File: config.mk
export PLATFORM = ihp-sg13g2
export DESIGN_NAME = cntr_sweep_ctrl
export DESIGN_NICKNAME = d
export VERILOG_FILES = /design/src/rtl/cntr_sweep_ctrl.sv
export SDC_FILE = /design/constraint.sdc
export NUM_CORES = 1
export LEC_CHECK = 0
export BUFFER_PORTS_ARGS = -buffer_cell sg13g2_buf_2
export CAP_MARGIN = 0
export CORE_ASPECT_RATIO = 0.9
export CORE_MARGIN = 24
export CORE_UTILIZATION = 54
export CTS_CLUSTER_DIAMETER = 120
export CTS_CLUSTER_SIZE = 6
export DETAILED_ROUTE_END_ITERATION = 8
export PLACE_DENSITY_LB_ADDON = 0.2
export SETUP_SLACK_MARGIN = 0.05
export SYNTH_ARGS = -nofsm -noshare
export SYNTH_HDL_FRONTEND = slang
export SYNTH_SLANG_ARGS = --single-unit
export TNS_END_PERCENT = 50
File: constraint.sdc
create_clock -name clk_i -period 1.6 [get_ports clk_i]
set_clock_uncertainty 0.15 [all_clocks]
set_input_delay 0.16 -clock clk_i [delete_from_list [all_inputs] [get_ports clk_i]]
set_output_delay 0.16 -clock clk_i [all_outputs]
set_load 0.005 [all_outputs]
File: src/rtl/cntr_sweep_ctrl.sv
// Triangle-sweep sequencer: drives an up/down counter lo->hi->lo for a
// programmed number of repeats, with optional dwell at both turning points.
module cntr_sweep_ctrl #(
    parameter int WIDTH   = 8,
    parameter int REPS_W  = 8,
    parameter int DWELL_W = 4
) (
    input  logic               clk_i,
    input  logic               rst_n_i,
    input  logic [WIDTH-1:0]   cfg_lo_i,
    input  logic [WIDTH-1:0]   cfg_hi_i,
    input  logic [REPS_W-1:0]  cfg_reps_i,
    input  logic [DWELL_W-1:0] cfg_dwell_i,
    input  logic               start_i,
    input  logic               abort_i,
    output logic [WIDTH-1:0]   cntr_o,
    output logic               dir_o,
    output logic               busy_o,
    output logic [REPS_W-1:0]  sweep_cnt_o,
    output logic               done_o,
    output logic               err_o,
    output logic               abort_o
);

    localparam logic [2:0] IDLE     = 3'd0;
    localparam logic [2:0] LOAD     = 3'd1;
    localparam logic [2:0] UP       = 3'd2;
    localparam logic [2:0] DWELL_HI = 3'd3;
    localparam logic [2:0] DOWN     = 3'd4;
    localparam logic [2:0] DWELL_LO = 3'd5;
    localparam logic [2:0] DONE     = 3'd6;

    localparam logic [WIDTH-1:0]   CNT_ONE = 1;
    localparam logic [REPS_W-1:0]  REP_ONE = 1;
    localparam logic [DWELL_W-1:0] DW_ONE  = 1;

    logic [2:0]         state;
    logic [WIDTH-1:0]   lo_q;
    logic [WIDTH-1:0]   hi_q;
    logic [REPS_W-1:0]  reps_q;
    logic [DWELL_W-1:0] dwell_q;
    logic [DWELL_W-1:0] dwell_cnt;

    logic               bad_cfg;
    logic               can_abort;
    logic               dwell_zero;
    logic [REPS_W-1:0]  sweep_next;

    assign bad_cfg    = (cfg_lo_i >= cfg_hi_i) || (cfg_reps_i == '0);
    assign can_abort  = (state != IDLE) && (state != DONE);
    assign dwell_zero = (dwell_q == '0);
    assign sweep_next = sweep_cnt_o + REP_ONE;

    assign dir_o  = (state == UP);
    assign busy_o = (state != IDLE);
    assign done_o = (state == DONE);

    always_ff @(posedge clk_i) begin
        if (!rst_n_i) begin
            state       <= IDLE;
            lo_q        <= '0;
            hi_q        <= '0;
            reps_q      <= '0;
            dwell_q     <= '0;
            dwell_cnt   <= '0;
            cntr_o      <= '0;
            sweep_cnt_o <= '0;
            err_o       <= 1'b0;
            abort_o     <= 1'b0;
        end else begin
            err_o   <= 1'b0;
            abort_o <= 1'b0;
            // Abort wins over normal sequencing; counter and sweep count freeze.
            if (abort_i && can_abort) begin
                state   <= IDLE;
                abort_o <= 1'b1;
            end else begin
                case (state)
                    IDLE: begin
                        if (start_i) begin
                            if (bad_cfg) begin
                                err_o <= 1'b1;
                            end else begin
                                lo_q        <= cfg_lo_i;
                                hi_q        <= cfg_hi_i;
                                reps_q      <= cfg_reps_i;
                                dwell_q     <= cfg_dwell_i;
                                sweep_cnt_o <= '0;
                                state       <= LOAD;
                            end
                        end
                    end
                    LOAD: begin
                        cntr_o <= lo_q;
                        state  <= UP;
                    end
                    UP: begin
                        if (cntr_o != hi_q) begin
                            cntr_o <= cntr_o + CNT_ONE;
                        end else if (dwell_zero) begin
                            state <= DOWN;
                        end else begin
                            dwell_cnt <= dwell_q - DW_ONE;
                            state     <= DWELL_HI;
                        end
                    end
                    DWELL_HI: begin
                        if (dwell_cnt == '0) state <= DOWN;
                        else dwell_cnt <= dwell_cnt - DW_ONE;
                    end
                    DOWN: begin
                        if (cntr_o != lo_q) begin
                            cntr_o <= cntr_o - CNT_ONE;
                        end else begin
                            sweep_cnt_o <= sweep_next;
                            if (sweep_next == reps_q) begin
                                state <= DONE;
                            end else if (dwell_zero) begin
                                state <= UP;
                            end else begin
                                dwell_cnt <= dwell_q - DW_ONE;
                                state     <= DWELL_LO;
                            end
                        end
                    end
                    DWELL_LO: begin
                        if (dwell_cnt == '0) state <= UP;
                        else dwell_cnt <= dwell_cnt - DW_ONE;
                    end
                    DONE:    state <= IDLE;
                    default: state <= IDLE;
                endcase
            end
        end
    end

endmodule

==> flow_summary_export.csv, run 1 <==
group,metric,value,unit
status,status,"complete, no violations",
synth,synth_top_cells_by_area,"sg13g2_dfrbpq_1 35%, sg13g2_and2_1 6.6%, sg13g2_mux2_1 6.1%, sg13g2_o21ai_1 5.1%, sg13g2_nand2_1 4.2%",
placement,dpl.hpwl,13200,µm
final_layout,postLayoutCoreUtil,0.690,
synth,post-synth-top-area-fraction,0.348,
synth,synth.most_common_cell,"sg13g2_and2_1",
floorplan,die_w,172,µm
floorplan,design.portCount,53,
drt,via_count,4143,
synth,netlist_top_cells_count,"54 x sg13g2_and2_1, 53 x sg13g2_dfrbpq_1, 43 x sg13g2_nand2_1, 42 x sg13g2_o21ai_1, 34 x sg13g2_nor2_1",
sta,setup_failing_eps_final,0,
worst_setup_path,kind_of_critical_path,"reg2reg",
worst_setup_path,cp_top_family,"compound AO/OA/AOI/OAI gates",
hold_path,worst_hold_path.endpoint,"reps_q[3]",
drt,wl,16800,µm
floorplan,placeableCoreArea,13100,µm²
global_routing,overflow_after_grt,0,
power_and_ir_drop,p_leak,298,nW
drt,route.antenna.remaining_nets,0,
sta,fin_crit,1.56,ns
sta,tightest_slew,0.254,ns
final_layout,filler_cell_count,673,
drt,router_iterations_before_antenna_repair,5,
worst_setup_path,register_to_register_path_depth,10,
final_layout,post_route_cells_drive_above_1_share,0.183,
global_routing,vias_in_the_first_global_route,4093,
global_routing,antenna_found_initial,0,
placement,place.gp.congestion,0.512,
drt,routed_via_density,5.92,
final_layout,nets,731,
global_routing,gr-usage-all-layers,0.0803,
clocking,cts_htree_levels,3,
worst_setup_path,crit_path_top_delay_cell,"sg13g2_dfrbpq_2",
final_layout,multi_input_area,4380,µm²
worst_setup_path,worstPathArrival,1.53,ns
synth,synth.lib_cells_used.distinct,38,
flow_run,cap_violations,0,
floorplan,initial_core_util,0.569,
drt,drt_first_iter_violations,332,
worst_setup_path,maximum_fanout_along_the_worst_path,6,
synth,ys.warnings.count,1,
floorplan,taps,0,
synth,syn-instance-count,524,
synth,synth-seq-cells,53,
final_layout,antennaDiodeCount,0,
worst_setup_path,critical_path_required,1.57,ns
sta,setup-tns-final,0,ns
clocking,clockBufferDepth,2,
synth,fraction_of_the_yosys_area_taken_by_sequential_cells,0.348,
sta,timing_hold_violations_final,0,
worst_setup_path,worstSetupEndpointType,"register",
hold_path,holdCritPathClass,"in2reg",
worst_setup_path,cpPeakStageDelay,0.24,ns
hold_path,worstHoldStart,"cfg_reps_i[3]",
drt,route.detailed.drc,0,
clocking,cts_root_buf,"sg13g2_buf_4",
placement,placement.io_buffers,52,
worst_setup_path,crit_path_start_kind,"register",
global_routing,grt_max_degree,9,
drt,post_drt_wl_per_cell,24.0,µm
sta,fanout_violations,0,
synth,synth_area_leader_cell,"sg13g2_dfrbpq_1",
worst_setup_path,r2r_end,"cntr_o[5]",
floorplan,placement_rows,28,
sta,fmaxAchievable,0.641,GHz
global_routing,grt_first_pass_wirelength,25800,µm
floorplan,dieArea,27400,µm²
power_and_ir_drop,peakVddDrop,10.7,mV
sta,slew_viol_final,0,
synth,synth_area,7460,µm²
final_layout,area.growth.synth_to_final,21.1,%
clocking,tritoncts,"built",
worst_setup_path,path_buf_inv,3,
clocking,cts.sink_count,53,
clocking,clk_transition_reported_paths,0.06,ns
final_layout,seqCellArea,2610,µm²
sta,slew_headroom,0.899,
clocking,cts-buffers-inserted,9,
worst_setup_path,timing.rr.start,"cntr_o[3]",
sta,rsz0062_at_grt,"yes",
synth,synth_area_per_cell,14.2,µm²
floorplan,floorplan.die.height,160,µm
worst_setup_path,worstPathCellList,"buf_1 > buf_2 > nand4_1 > o21ai_1 > a22oi_1 > buf_1 > xnor2_1 > a22oi_1 > nand3_1 > a21oi_1",
sta,final_min_period_over_clock_period,0.975,
power_and_ir_drop,power.density_cell_area,485,nW/µm²
synth,synth_ff_type,"sg13g2_dfrbpq_1",
hold_path,whs_path_depth,3,
clocking,insertion_delay,0.24,ns
worst_setup_path,r2r_setup_slack,0.04,ns
==> registers in the layout, summed over array words and instances (netlist names) <==
name / count
cntr_o: 8
hi_q: 8
lo_q: 8
reps_q: 8
sweep_cnt_o: 8
dwell_cnt: 4
dwell_q: 4
state: 3
abort_o: 1
err_o: 1
==> area by class of cell <==
type	count	share of cell area
Sequential cell	53	0.289
Clock inverter	3	0.00181
Clock buffer	9	0.0145
Multi-Input combinational cell	408	0.485
Timing Repair Buffer	157	0.157
Tie cell	53	0.0426
Inverter	17	0.0106
==> per-stage QoR <==
step / hold slack, ns / total power (W) / std cells / setup slack (ns) / instance area, µm²
6_report: 0.0355 / 0.00438 / 700 / 0.0395 / 9040
5_1_grt: 0.0169 / 0.00462 / 700 / -0.0429 / 9040
4_1_cts: 0.0218 / 0.00423 / 677 / 0.0381 / 8670
3_5_place_dp: 0.158 / 0.00369 / 658 / -0.111 / 8390
3_3_place_gp: 0.150 / 0.00365 / 658 / -0.0645 / 8390
2_1_floorplan: 0.0993 / 0.00331 / 576 / 0.0599 / 7840
==> routing by layer <==
layer / routed length (µm) / global-route usage / vias to the layer above / part of all wire
Metal5: 0 / 0 / - / 0
Metal2: 8410 / 0.192 / 1838 / 0.50
Metal4: 749 / 0.000320 / 0 / 0.045
Metal3: 7620 / 0.134 / 152 / 0.45
Metal1: - / - / 2153 / -
==> how the worst max path moves through the flow <==
stage                      startpoint  slack, ns  cells after the start             end
after global placement    cfg_hi_i[2]      -0.06                      9  sweep_cnt_o[0]
after floorplan           cfg_hi_i[2]       0.06                      9         hi_q[6]
final                       cntr_o[3]       0.04                     10       cntr_o[5]
after CTS                   cntr_o[1]       0.04                      8       cntr_o[5]
after global routing        cntr_o[3]      -0.04                     10       cntr_o[5]
after detailed placement  cfg_hi_i[2]      -0.11                     10      dwell_q[1]
==> worst register-to-register path, stage by stage (launching register included) <==
cell	delay, ns
sg13g2_dfrbpq_2	0.24
sg13g2_buf_1	0.08
sg13g2_buf_2	0.08
sg13g2_nand4_1	0.16
sg13g2_o21ai_1	0.07
sg13g2_a22oi_1	0.14
sg13g2_buf_1	0.11
sg13g2_xnor2_1	0.10
sg13g2_a22oi_1	0.12
sg13g2_nand3_1	0.10
sg13g2_a21oi_1	0.08
==> cell usage in the layout, fill, tap and decap left out, drive strengths merged <==
cell type,count
mux4,1
or2,10
a21o,6
buf,162
nor3,15
and4,4
xnor2,14
dlygate4sd3,4
nand2,44
xor2,11
nor2,35
nand3b,5
mux2,31
a21oi,26
a22oi,10
o21ai,42
nor2b,9
a221oi,10
or4,2
and3,3
dfrbpq,53
or3,1
inv,20
nand4,19
and2,54
nand3,18
nor4,14
tiehi,53
nand2b,24
==> where the power goes <==
group	internal (W)	switching, W
Combinational	0.000787	0.000895
Sequential	0.00206	0.000127
Clock	0.000214	0.000304
==> cells by family after synthesis <==
| group | share of synthesized area |
|---|---|
| XOR/XNOR | 0.0486 |
| flip-flops | 0.348 |
| buffers and inverters | 0.0793 |
| other | 0.000973 |
| AND/OR/NAND/NOR | 0.312 |
| multiplexers | 0.0819 |
| AO/OA/AOI/OAI | 0.129 |
==> timing repair <==
item,4_1_cts,5_1_grt
resized for setup,8,39
endpoints found under the hold margin,5,0
pin swaps,7,34
endpoints found under the setup margin,10,47
hold buffers,4,0
setup buffers,3,23
Power figures use the tool's default switching activity.
==> run 2: changes to the inputs <==
Settings changed: CORE_UTILIZATION 54 to 45.
==> run 2 against run 1 <==
  * Routed wire length rose by 1.8%
  * Global-route usage down 0.61 points
  * Combinational power is 2% lower
  * Die area grew 14%
  * Cell count decreased by 0.57%
  * Hold slack worse by 0.015 ns
  * Sequential share of layout area grew 0.28 points
  * Flip-flop and latch count unchanged
  * Utilization decreased by 12 points
  * Total power down 0.81%
  * Largest cell class unchanged
==> flow_summary_export.csv, run 2 (synthesis gave the netlist of run 1 again) <==
group,metric,value,unit
drt,route.antenna.remaining_nets,0,
sta,fmaxAchievable,0.638,GHz
global_routing,overflow_after_grt,0,
placement,place.gp.congestion,0.525,
clocking,tritoncts,"built",
final_layout,finalInstanceArea,8990,µm²
power_and_ir_drop,power.density_cell_area,484,nW/µm²
sta,tightest_slew,0.279,ns
worst_setup_path,maximum_fanout_along_the_worst_path,4,
clocking,insertion_delay,0.24,ns
final_layout,post_route_cells_drive_above_1_share,0.182,
sta,final_min_period_over_clock_period,0.979,
worst_setup_path,crit_path_top_delay_cell,"sg13g2_dfrbpq_2",
drt,metal4_wirelength,661,µm
drt,routed-wl-metal3,8170,µm
sta,rsz0062_at_grt,"yes",
worst_setup_path,crit_path_start_kind,"register",
final_layout,nets,727,
power_and_ir_drop,power_frac_clock,0.118,
status,status,"complete, no violations",
power_and_ir_drop,p_seq_frac,0.504,
drt,drt_first_iter_violations,258,
placement,placement.io_buffers,52,
sta,fanout_violations,0,
global_routing,vias_in_the_first_global_route,4130,
sta,slew_viol_final,0,
sta,slew_headroom,0.889,
worst_setup_path,register_to_register_path_depth,8,
power_and_ir_drop,power.net_switching,0.00132,W
drt,wl,17100,µm
final_layout,area.growth.synth_to_final,20.4,%
floorplan,die_w,184,µm
power_and_ir_drop,peakVddDrop,7.92,mV
final_layout,filler_cell_count,936,
hold_path,holdCritPathClass,"in2reg",
final_layout,antennaDiodeCount,0,
floorplan,initial_core_util,0.470,
worst_setup_path,critical_path_required,1.56,ns
placement,dpl.hpwl,13700,µm
floorplan,taps,0,
global_routing,antenna_found_initial,0,
drt,route.detailed.drc,0,
worst_setup_path,kind_of_critical_path,"reg2reg",
placement,post_dp_cell_area,8480,µm²
final_layout,final_cell_mix,"77 x sg13g2_buf_1, 65 x sg13g2_buf_2, 54 x sg13g2_and2_1",
drt,metal2Wirelength,8260,µm
clocking,cts_root_buf,"sg13g2_buf_4",
floorplan,placeableCoreArea,15900,µm²
final_layout,most_frequent_standard_cell_in_the_layout_excluding_fill_and_tap_cells,"sg13g2_buf_1",
clocking,cts-buffers-inserted,9,
floorplan,floorplan.die.height,170,µm
global_routing,gr-usage-all-layers,0.0742,
hold_path,whs_path_depth,3,
flow_run,cap_violations,0,
drt,post_drt_wl_per_cell,24.6,µm
placement,dp.cells,669,
global_routing,grt_first_pass_wirelength,26500,µm
sta,fin_crit,1.57,ns
clocking,cts_htree_levels,3,
power_and_ir_drop,netSwitchingFraction,0.304,
floorplan,dieArea,31300,µm²
final_layout,layoutNonFillerInstCount,696,
worst_setup_path,worstPathArrival,1.52,ns
drt,router_iterations_before_antenna_repair,5,
clocking,clockBufferDepth,2,
power_and_ir_drop,power.share.combinational,0.378,
clocking,cts.sink_count,53,
drt,via_count,4122,
worst_setup_path,cpPeakStageDelay,0.23,ns
power_and_ir_drop,p_leak,464,nW
drt,routed_via_density,5.92,
floorplan,design.portCount,53,
clocking,clk_transition_reported_paths,0.06,ns
sta,timing_hold_violations_final,0,
worst_setup_path,worstPathCellList,"buf_8 > or2_1 > or3_1 > a22oi_1 > xor2_1 > a221oi_1 > nand3_1 > a21oi_2",
floorplan,placement_rows,31,
sta,setup_failing_eps_final,0,
worst_setup_path,worstSetupEndpointType,"register",
power_and_ir_drop,internal-power,0.00303,W
global_routing,grt_max_degree,9,
run 2: cell types whose count changed in the layout (fill, tap and decap cells not counted), sizes merged:
cell | previous run | this run
dlygate4sd3 | 4 | 3
buf | 162 | 159
run 2: worst paths after layout:
check / from / endpoint / slack, ns
max: cntr_o[2] / cntr_o[5] / 0.03
min: abort_i / abort_o / 0.02
max reg2reg: cntr_o[2] / cntr_o[5] / 0.03
min reg2reg: dwell_cnt[3] / dwell_cnt[3] / 0.16
run 2: stage by stage:
stage	hold WS, ns	total power (W)	utilization	setup WS, ns	TNS [ns]
detailed placement	0.153	0.00371	0.535	-0.101	-2.25
finish	0.0201	0.00435	0.567	0.0337	0
global placement	0.151	0.00367	0.535	-0.0426	-0.406
CTS	0.00202	0.00425	0.551	0.0435	0
global route	0.00302	0.00460	0.567	-0.0547	-0.247
floorplan	0.0993	0.00331	-	0.0599	0
run 2: power by group through the flow:
stage	clock, W	combinational [W]	sequential [W]
6_report	0.000513	0.00164	0.00219
5_1_grt	0.000582	0.00181	0.00221
4_1_cts	0.000533	0.00153	0.00219
3_5_place_dp	0	0.00149	0.00221
3_3_place_gp	0	0.00147	0.00221
2_1_floorplan	0	0.00117	0.00214
run 2: final cells by class:
type	count	area (µm²)	area share
Clock buffer	9	131	0.0145
Clock inverter	3	16.3	0.00182
Inverter	17	94.3	0.0105
Multi-Input combinational cell	408	4380	0.487
Sequential cell	53	2620	0.292
Tie cell	53	385	0.0428
Timing Repair Buffer	153	1360	0.151
run 2: repair_timing:
item                                   4_1_cts  5_1_grt
setup endpoints to repair                   13       47
endpoints found under the hold margin        3        0
hold buffers                                 3        0
setup buffers                                3        9
pin swaps                                    3       32
resized for setup                            6       41
run 2: worst max-delay path, delay by kind of cell, from the launching register on:
| kind | cells | cell delay (ns) |
|---|---|---|
| compound gates | 3 | 0.42 |
| simple gates | 3 | 0.41 |
| flops | 1 | 0.23 |
| xor+xnor | 1 | 0.13 |
| buf+inv | 1 | 0.09 |
run 2: layer usage:
layer | vias up | GRT usage | part of all wire
Metal3 | 125 | 0.130 | 0.48
Metal2 | 1855 | 0.169 | 0.48
Metal5 | - | 0 | 0.00041
Metal1 | 2140 | - | -
Metal4 | 2 | 0.00188 | 0.039
==> run 3: changes to the inputs <==
Settings changed: RECOVER_POWER set to 50.
==> run 3 against run 2 <==
  * Total power is 0.10% lower
  * Die area did not move
  * First-iteration DRC count shrank 1.6%
  * Global-route usage did not move
  * Routed wire length is essentially flat
  * Sequential share of layout area hardly changed
  * Non-clock buffer count is the same
==> flow_summary_export.csv, run 3 (synthesis gave the netlist of run 1 again) <==
group,metric,value,unit
worst_setup_path,worstPathArrival,1.53,ns
sta,fanout_violations,0,
worst_setup_path,maximum_fanout_along_the_worst_path,4,
global_routing,grt_first_pass_wirelength,26500,µm
hold_path,holdCritPathClass,"in2reg",
sta,rsz0062_at_grt,"yes",
drt,post_drt_wl_per_cell,24.5,µm
floorplan,design.portCount,53,
worst_setup_path,critical_path_required,1.56,ns
hold_path,worst_hold_path.endpoint,"abort_o",
drt,via_count,4104,
power_and_ir_drop,netSwitchingFraction,0.304,
placement,preCtsSetupSlack,-0.101,ns
global_routing,antenna_found_initial,0,
floorplan,dieArea,31300,µm²
floorplan,placeableCoreArea,15900,µm²
power_and_ir_drop,power.density_cell_area,485,nW/µm²
worst_setup_path,worstSetupEndpointType,"register",
final_layout,nets,727,
sta,final.setup.worst_slack,0.0311,ns
clocking,tritoncts,"built",
final_layout,filler_cell_count,943,
floorplan,initial_core_util,0.470,
floorplan,taps,0,
clocking,clk_transition_reported_paths,0.06,ns
floorplan,floorplan.die.height,170,µm
hold_path,worstHoldStart,"abort_i",
final_layout,finalInstanceArea,8960,µm²
power_and_ir_drop,peakVddDrop,7.93,mV
sta,timing_hold_violations_final,0,
placement,post_dp_cell_area,8480,µm²
drt,router_iterations_before_antenna_repair,4,
clocking,cts-buffers-inserted,9,
worst_setup_path,crit_path_top_delay_cell,"sg13g2_dfrbpq_2",
power_and_ir_drop,p_leak,463,nW
sta,final_min_period_over_clock_period,0.981,
clocking,clockBufferDepth,2,
flow_run,cap_violations,0,
clocking,cts_htree_levels,3,
worst_setup_path,r2r_setup_slack,0.03,ns
power_and_ir_drop,power_frac_clock,0.118,
placement,place.gp.congestion,0.525,
sta,tightest_slew,0.278,ns
hold_path,whs_path_depth,3,
global_routing,gr-usage-all-layers,0.0742,
final_layout,final_cell_mix,"88 x sg13g2_buf_1, 54 x sg13g2_and2_1, 54 x sg13g2_buf_2",
drt,wl,17100,µm
final_layout,post_route_cells_drive_above_1_share,0.164,
drt,route.detailed.drc,0,
worst_setup_path,timing.rr.start,"cntr_o[2]",
placement,placement.io_buffers,52,
power_and_ir_drop,total_power,0.00434,W
sta,slew_headroom,0.889,
drt,route.antenna.remaining_nets,0,
worst_setup_path,register_to_register_path_depth,8,
power_and_ir_drop,internal-power,0.00302,W
status,status,"complete, no violations",
worst_setup_path,worstPathCellList,"buf_8 > or2_1 > or3_1 > a22oi_1 > xor2_1 > a221oi_1 > nand3_1 > a21oi_2",
sta,setup_failing_eps_final,0,
worst_setup_path,r2r_end,"cntr_o[5]",
power_and_ir_drop,power.net_switching,0.00132,W
global_routing,grt_max_degree,9,
power_and_ir_drop,p_seq_frac,0.505,
clocking,insertion_delay,0.24,ns
sta,worst_hold_slack,0.0205,ns
drt,drt_first_iter_violations,254,
sta,slew_viol_final,0,
clocking,cts.sink_count,53,
placement,dpl.hpwl,13700,µm
worst_setup_path,cpPeakStageDelay,0.23,ns
final_layout,area.growth.synth_to_final,20.1,%
final_layout,antennaDiodeCount,0,
worst_setup_path,crit_path_start_kind,"register",
global_routing,overflow_after_grt,0,
power_and_ir_drop,power.share.combinational,0.377,
floorplan,die_w,184,µm
global_routing,vias_in_the_first_global_route,4130,
final_layout,most_frequent_standard_cell_in_the_layout_excluding_fill_and_tap_cells,"sg13g2_buf_1",
worst_setup_path,kind_of_critical_path,"reg2reg",
drt,routed_via_density,5.90,
floorplan,placement_rows,31,
sta,fin_crit,1.57,ns
clocking,cts_root_buf,"sg13g2_buf_4",
sta,fmaxAchievable,0.637,GHz
run 3: changes by cell type in the layout (fill, tap and decap cells not counted):
cell,delta
sg13g2_buf_2,-11
sg13g2_buf_1,+11
sg13g2_dfrbpq_2,-2
sg13g2_dfrbpq_1,+2
run 3: repair_timing:
item,in CTS,in global routing
resized for setup,6,41
setup endpoints to repair,13,47
pin swaps,3,32
setup buffers,3,9
cloned,0,0
hold endpoints to repair,3,0
hold buffers,3,0
run 3: critical path: cells and delay by family, from the launching register on:
kind / cells / cell delay (ns)
AO/OA/AOI/OAI: 3 / 0.42
buffers and inverters: 1 / 0.09
AND/OR/NAND/NOR: 3 / 0.41
XOR/XNOR: 1 / 0.13
flip-flops: 1 / 0.23
run 3: power groups by stage:
stage | sequential, W | clock [W] | combinational, W
4_1_cts | 0.00219 | 0.000533 | 0.00153
6_report | 0.00219 | 0.000513 | 0.00164
5_1_grt | 0.00221 | 0.000582 | 0.00180
3_3_place_gp | 0.00221 | 0 | 0.00147
2_1_floorplan | 0.00214 | 0 | 0.00117
3_5_place_dp | 0.00221 | 0 | 0.00149
run 3: worst max-delay path by stage:
stage                        start        endpoint  slack [ns]  cells after the start
finish                   cntr_o[2]       cntr_o[5]        0.03                      8
global route        sweep_cnt_o[2]        state[1]       -0.05                      9
CTS                 sweep_cnt_o[2]        state[1]        0.04                      8
detailed placement     cfg_hi_i[2]         lo_q[5]       -0.10                      9
global placement       cfg_hi_i[2]  sweep_cnt_o[1]       -0.04                      9
floorplan              cfg_hi_i[2]         hi_q[6]        0.06                      9
run 3: routing by layer:
metal   vias to the layer above  routed length [µm]  global-route usage
Metal1                     2142                   -                   -
Metal3                      115                8130               0.130
Metal5                        -                  18                   0
Metal2                     1844                8370               0.169
Metal4                        3                 564             0.00188
run 3: cell type report:
| type | count | area [µm²] | share of cell area |
|---|---|---|---|
| inverter | 17 | 94.3 | 0.0105 |
| tie | 53 | 385 | 0.0429 |
| multi-input combinational | 408 | 4380 | 0.489 |
| clock inverter | 3 | 16.3 | 0.00182 |
| clock buffer | 9 | 131 | 0.0146 |
| sequential | 53 | 2620 | 0.292 |
| timing repair buffer | 153 | 1340 | 0.149 |
run 3: through the flow:
stage / TNS (ns) / utilization / cells
2_1_floorplan: 0 / - / 576
3_3_place_gp: -0.406 / 0.535 / 669
3_5_place_dp: -2.25 / 0.535 / 669
4_1_cts: 0 / 0.551 / 687
5_1_grt: -0.253 / 0.565 / 696
6_report: 0 / 0.565 / 696
